### src/rtl/store_mmio_unit_pkg.sv
`default_nettype none
// ============================================================================
// Module  : store_mmio_unit_pkg
// Brief   : Shared constants for the store/MMIO path: opcodes, MMIO offsets,
//           region nibbles and the UART TX holding-register state encoding.
// Rev     : 1.0
// ============================================================================
package store_mmio_unit_pkg;

  localparam logic [6:0] c_OPC_STORE = 7'b0100011;

  localparam logic [2:0] c_F3_SB = 3'b000;
  localparam logic [2:0] c_F3_SH = 3'b001;
  localparam logic [2:0] c_F3_SW = 3'b010;

  localparam logic [3:0] c_IO_BASE = 4'h8;

  localparam logic [7:0] c_OFF_UART_TX = 8'h08;
  localparam logic [7:0] c_OFF_CYC     = 8'h10;
  localparam logic [7:0] c_OFF_INST    = 8'h14;
  localparam logic [7:0] c_OFF_CNT_RST = 8'h18;

  typedef enum logic [0:0] {
    TX_EMPTY = 1'b0,
    TX_FULL  = 1'b1
  } tx_state_e;

  // DMEM lives in regions 4'b00x1, IMEM in 4'b001x (0x3 is visible in both).
  function automatic logic is_dmem_region(input logic [3:0] nib);
    return (nib[3:2] == 2'b00) && nib[0];
  endfunction

  function automatic logic is_imem_region(input logic [3:0] nib);
    return nib[3:1] == 3'b001;
  endfunction

endpackage
`default_nettype wire

### src/rtl/store_lane_shaper.sv
`default_nettype none
// ============================================================================
// Module  : store_lane_shaper
// Brief   : Combinational byte-lane mask, replicated write data and
//           misalignment flag for SB/SH/SW.
// Rev     : 1.0
// ============================================================================
module store_lane_shaper
  import store_mmio_unit_pkg::*;
(
  input  logic [2:0]  funct3,
  input  logic [1:0]  addr_lo,
  input  logic [31:0] rs2,
  output logic [3:0]  mask,
  output logic [31:0] wdata,
  output logic        misalign
);

  always_comb begin
    mask     = 4'b0000;
    wdata    = rs2;
    misalign = 1'b0;
    case (funct3)
      c_F3_SB: begin
        mask  = 4'b0001 << addr_lo;
        wdata = {4{rs2[7:0]}};
      end
      c_F3_SH: begin
        wdata = {2{rs2[15:0]}};
        if (addr_lo[0]) begin
          misalign = 1'b1;
        end else begin
          mask = 4'b0011 << {addr_lo[1], 1'b0};
        end
      end
      c_F3_SW: begin
        if (addr_lo != 2'b00) begin
          misalign = 1'b1;
        end else begin
          mask = 4'b1111;
        end
      end
      default: ;
    endcase
  end

endmodule
`default_nettype wire

### src/rtl/store_mmio_unit.sv
`default_nettype none
// ============================================================================
// Module  : store_mmio_unit
// Brief   : Execute-stage store decode (DMEM/IMEM byte enables), UART TX
//           holding register and cycle/instruction counters.
//           Optional: COUNTER_SATURATE_EN makes counters saturate, not wrap.
// Rev     : 1.0
// ============================================================================
module store_mmio_unit
  import store_mmio_unit_pkg::*;
#(
  parameter logic [3:0] IO_BASE = c_IO_BASE,
  parameter int         CNT_W   = 32
) (
  input  logic              clk,
  input  logic              rst_n,
  input  logic [31:0]       inst_ex,
  input  logic [31:0]       addr,
  input  logic [31:0]       rs2_data,
  input  logic [31:0]       pc_ex,
  input  logic              pipe_stall,
  input  logic              retire,
  output logic [3:0]        dmem_we,
  output logic [3:0]        imem_we,
  output logic [31:0]       mem_wdata,
  output logic [7:0]        uart_tx_data,
  output logic              uart_tx_valid,
  input  logic              uart_tx_ready,
  output logic [CNT_W-1:0]  cycle_count,
  output logic [CNT_W-1:0]  inst_count,
  output logic              stall_req,
  output logic              misalign
);

  tx_state_e         r_tx_state;
  tx_state_e         w_tx_next;
  logic [7:0]        r_tx_data;
  logic [CNT_W-1:0]  r_cycle;
  logic [CNT_W-1:0]  r_inst;

  logic [3:0]        w_mask;
  logic              w_shape_misalign;
  logic              w_is_store;
  logic              w_io;
  logic              w_tx_hit;
  logic              w_active;
  logic              w_tx_store;
  logic              w_cnt_rst;
  logic              w_inst_inc;
  logic              w_unused_bits;

  store_lane_shaper u_shaper (
    .funct3   (inst_ex[14:12]),
    .addr_lo  (addr[1:0]),
    .rs2      (rs2_data),
    .mask     (w_mask),
    .wdata    (mem_wdata),
    .misalign (w_shape_misalign)
  );

  assign w_is_store = (inst_ex[6:0] == c_OPC_STORE);
  assign w_io       = (addr[31:28] == IO_BASE);
  assign w_tx_hit   = w_is_store && w_io && (addr[7:0] == c_OFF_UART_TX);

  // A TX store can only be blocked by a full register the transmitter refuses.
  assign stall_req  = w_tx_hit && (r_tx_state == TX_FULL) && !uart_tx_ready;
  assign w_active   = w_is_store && !pipe_stall && !stall_req;
  assign w_tx_store = w_active && w_tx_hit;
  assign w_cnt_rst  = w_active && w_io && (addr[7:0] == c_OFF_CNT_RST);
  assign w_inst_inc = retire && !pipe_stall;

  assign misalign = w_is_store && w_shape_misalign;
  assign dmem_we  = (w_active && !w_io && is_dmem_region(addr[31:28])) ? w_mask : 4'b0000;
  assign imem_we  = (w_active && !w_io && is_imem_region(addr[31:28]) && pc_ex[30])
                    ? w_mask : 4'b0000;

  assign uart_tx_valid = (r_tx_state == TX_FULL);
  assign uart_tx_data  = r_tx_data;
  assign cycle_count   = r_cycle;
  assign inst_count    = r_inst;

  assign w_unused_bits = ^{inst_ex[31:15], inst_ex[11:7], addr[27:8],
                           pc_ex[31], pc_ex[29:0]};

  always_ff @(posedge clk) begin
    if (!rst_n) begin
      r_tx_state <= TX_EMPTY;
    end else begin
      r_tx_state <= w_tx_next;
    end
  end

  // A new TX store in FULL only gets through when ready is high, so it
  // always coincides with a handshake and the register stays FULL.
  always_comb begin
    w_tx_next = r_tx_state;
    case (r_tx_state)
      TX_EMPTY: if (w_tx_store) w_tx_next = TX_FULL;
      TX_FULL:  if (!w_tx_store && uart_tx_ready) w_tx_next = TX_EMPTY;
      default:  w_tx_next = TX_EMPTY;
    endcase
  end

  always_ff @(posedge clk) begin
    if (!rst_n) begin
      r_tx_data <= 8'h00;
    end else if (w_tx_store) begin
      r_tx_data <= rs2_data[7:0];
    end
  end

  always_ff @(posedge clk) begin
    if (!rst_n || w_cnt_rst) begin
      r_cycle <= '0;
      r_inst  <= '0;
    end else begin
`ifdef COUNTER_SATURATE_EN
      if (!(&r_cycle)) r_cycle <= r_cycle + CNT_W'(1);
      if (w_inst_inc && !(&r_inst)) r_inst <= r_inst + CNT_W'(1);
`else
      r_cycle <= r_cycle + CNT_W'(1);
      if (w_inst_inc) r_inst <= r_inst + CNT_W'(1);
`endif
    end
  end

endmodule
`default_nettype wire

### config.mk
export PLATFORM = asap7
export DESIGN_NAME = store_mmio_unit
export DESIGN_NICKNAME = d
export VERILOG_FILES = /design/src/rtl/store_mmio_unit_pkg.sv /design/src/rtl/store_lane_shaper.sv /design/src/rtl/store_mmio_unit.sv
export SDC_FILE = /design/constraint.sdc
export NUM_CORES = 1
export LEC_CHECK = 0
export ABC_AREA = 1
export ABC_CLOCK_PERIOD_IN_PS = 318
export BUFFER_PORTS_ARGS = -buffer_cell BUFx3_ASAP7_75t_R
export CORE_MARGIN = 1.5
export CORE_UTILIZATION = 35
export CORNER = TC
export DETAILED_ROUTE_END_ITERATION = 16
export GPL_TIMING_DRIVEN = 0
export REMOVE_ABC_BUFFERS = 1
export SLEW_MARGIN = 30
export SYNTH_ARGS = -nofsm -noshare
export SYNTH_HDL_FRONTEND = slang
export SYNTH_HIERARCHICAL = 1
export SYNTH_MINIMUM_KEEP_SIZE = 0
export SYNTH_SLANG_ARGS = --single-unit
### constraint.sdc
# times in ps, capacitances in fF
create_clock -name clk -period 318 [get_ports clk]
set_input_delay 31.8 -clock clk [delete_from_list [all_inputs] [get_ports clk]]
set_output_delay 31.8 -clock clk [all_outputs]
set_load 2 [all_outputs]
==> summary.txt <==
Max Clk Rate = 3291 MHz
WL M2 = 628 µm
die width = 17.47 µm
VDD IR-drop max = 0.001670 V
vias per std cell = 5.894
DRT Pass-1 Iters = 3
Rows = 53
H-tree lvl count = 3
I/O pin total = 248
Die Ht = 17.47 µm
fraction of synthesis flops using an asynchronous set or reset pin = 0%
vias in the first global route = 5320
mapped cell area = 73.29 µm²
Sequential cell area = 21.29 µm²
core area = 206.3 µm²
Overall Global Routing Usage = 6.539%
worst slew pin tran = 141.5 ps
CTS Buf Count = 9
Design Area, Final = 93.08 µm²
final hold vios = 0
count of unique library cells instantiated by Yosys = 31
synth warn = 33
DR WL M4 = 237 µm
Reg power frac = 49.5%
# diodes = 0
total power = 0.5512 mW
Root Buffer = BUFx4
GP Congestion = 0.5500
Cell Area, Placed = 90.31 µm²
NetSw = 0.1428 mW
synthesized area per cell = 0.1169 µm²
crit path kind = reg -> out
DR WL/cell = 1.754 µm
Critical Path Sink Type = primary output
Sink Count = 73
kind of cell adding the most delay to the critical path = simple AND/OR/NAND/NOR gates
final layout net count = 945
Maximum Capacitance Violations = 0
delay of the slowest cell on the worst path = 60 ps
RSZ-0062 raised after global routing = true
min-delay worst type = in -> reg
cells traversed along the worst timing path = NOR2x1, NAND3x1, OA21x2, NAND3x1, NOR2x1, BUFx3
cells after synthesis = 627
Commonest cells post-synth = INVx1 (114), NAND2x1 (76), NOR2x1 (75)
slowest CP cell = DFFHQNx1
switching share of total power = 25.91%
fin crit share = 95.56%
first-pass GRT wire length = 2.598 mm
DRC viols = 0
Synth area leader = DFFHQNx1
fin crit period = 303.9 ps
register area share after synthesis = 29.04%
commonest register cell after synthesis = DFFHQNx1
outcome = complete, no violations
post-cts sizing count = 0
M3 WL = 675 µm
share of layout cells above drive strength 1 = 37.38%
worst skew pair latency = 65 ps
CP Buf/Inv Count = 1
synthesized flop and latch total = 73
Comb pwr share = 16.3%
top fanout value on the critical path = 4
area occupied by multi-input gates = 44.18 µm²
P&R area growth vs syn = 26.99%
Vias = 5434
Hold Worst Slack = 6.846 ps
WP data required = 286 ps
detailed placement HPWL = 1.350 mm
DP Worst Slack = -15.45 ps
crit path DAT = 272 ps
Synth area leaders = DFFHQNx1 (29%), NAND2x1 (9.1%), NOR2x1 (9.0%)
startpoint types = register
leakage = 89.90 nW
Iter 0 DRT Violations = 106
worst setup margin = 14.12 ps
Worst-path clk slew = 23 ps
DRT antenna net count = 0
FILL cells = 1075
largest net degree at the start of global routing = 25
die area = 305.2 µm²
Internal = 0.4083 mW
starting density of the core = 35.52%
total global routing overflow = 0
Total Wirelength = 1.617 mm
Finish-stage setup viols = 0
CTS tree = done
Slew Viols, Final = 0
Setup TNS = 0 ps
Synth top area share = 29.04%
IO buf count = 174
post-route clock skew = 4.521 ps
Clk pwr share = 34.2%
slew margin rel. = 55.78%
Longest Clk Path Bufs = 2
count leader, synth = INVx1
pwr dens = 5922 mW/mm²
==> per-stage QoR <==
step / cells / utilization [%]
after global routing: 922 / 45.11
final: 922 / 45.11
after detailed placement: 893 / 43.77
after global placement: 888 / 43.42
after floorplan: 608 / -
after CTS: 919 / 44.99
==> repair_timing <==
item                                   CTS  global route
setup endpoints to repair                0             7
hold buffers                            11             0
endpoints found under the hold margin   11             0
setup buffers                            0             3
==> flip-flops by register name, summed over array words and instances (netlist names) <==
name / count
cycle_count: 32
inst_count: 32
uart_tx_data: 8
uart_tx_valid: 1
==> layout by cell type (no fill, tap or decap), drive strengths merged <==
| master | netlist | routed |
|---|---|---|
| AND2 | 30 | 30 |
| NOR3 | 9 | 9 |
| AO21 | 36 | 36 |
| OR3 | 4 | 4 |
| AOI21 | 19 | 19 |
| INV | 127 | 128 |
| AND3 | 62 | 62 |
| OA21 | 8 | 8 |
| AND5 | 1 | 1 |
| NAND3 | 29 | 29 |
| OR5 | 1 | 1 |
| DFFHQN | 73 | 73 |
| OAI21 | 14 | 14 |
| NOR2 | 85 | 85 |
| AOI22 | 6 | 6 |
| XOR2 | 12 | 12 |
| OR2 | 1 | 1 |
| OR4 | 6 | 6 |
| BUF | 19 | 207 |
| AND4 | 6 | 6 |
| NAND2 | 79 | 79 |
==> power by group through the flow <==
stage,Sequential (mW),Combinational [mW],Clock [mW]
2_1_floorplan,0.284,0.0403,0
3_3_place_gp,0.285,0.0849,0
3_5_place_dp,0.285,0.0869,0
4_1_cts,0.273,0.0894,0.192
5_1_grt,0.273,0.0945,0.200
6_report,0.273,0.0900,0.189
==> final timing paths <==
kind	startpoint	endpoint	slack [ps]	cells past startpoint
worst max-delay path	uart_tx_valid	imem_we[3]	14	6
worst min-delay path	uart_tx_ready	uart_tx_valid	7	3
worst max register to register	cycle_count[1]	cycle_count[29]	16	9
worst min register to register	inst_count[30]	inst_count[30]	66	2
==> final cells by class <==
class                      instances  share of cell area, %
multi-input combinational        408                  47.46
sequential                        73                  22.87
timing repair buffer             193                  18.28
inverter                         127                  6.234
tap                              106                  3.321
clock buffer                      14                  1.754
clock inverter                     1                0.07832
==> worst min-delay path, cell delays in order <==
cell and delay, ps:
BUFx3 12, NOR2x1 16, OA21x2 27
==> routing by layer <==
metal	GRT usage, %	vias up	share of wire (%)
M1	-	2326	-
M2	13.31	2738	39
M3	11.64	294	42
M4	4.890	76	15
M5	2.528	0	4.6
M6	0	0	0
M7	0	-	0
==> logic make-up after synthesis <==
kind of cell | Yosys count | synth area share [%]
DFF | 73 | 29.04
AOI/OAI and AO/OA | 83 | 11.86
and+or+nand+nor | 313 | 45.79
xor gates and xnor gates | 12 | 2.626
buffers and inverters | 146 | 10.68
Power figures use the tool's default switching activity.
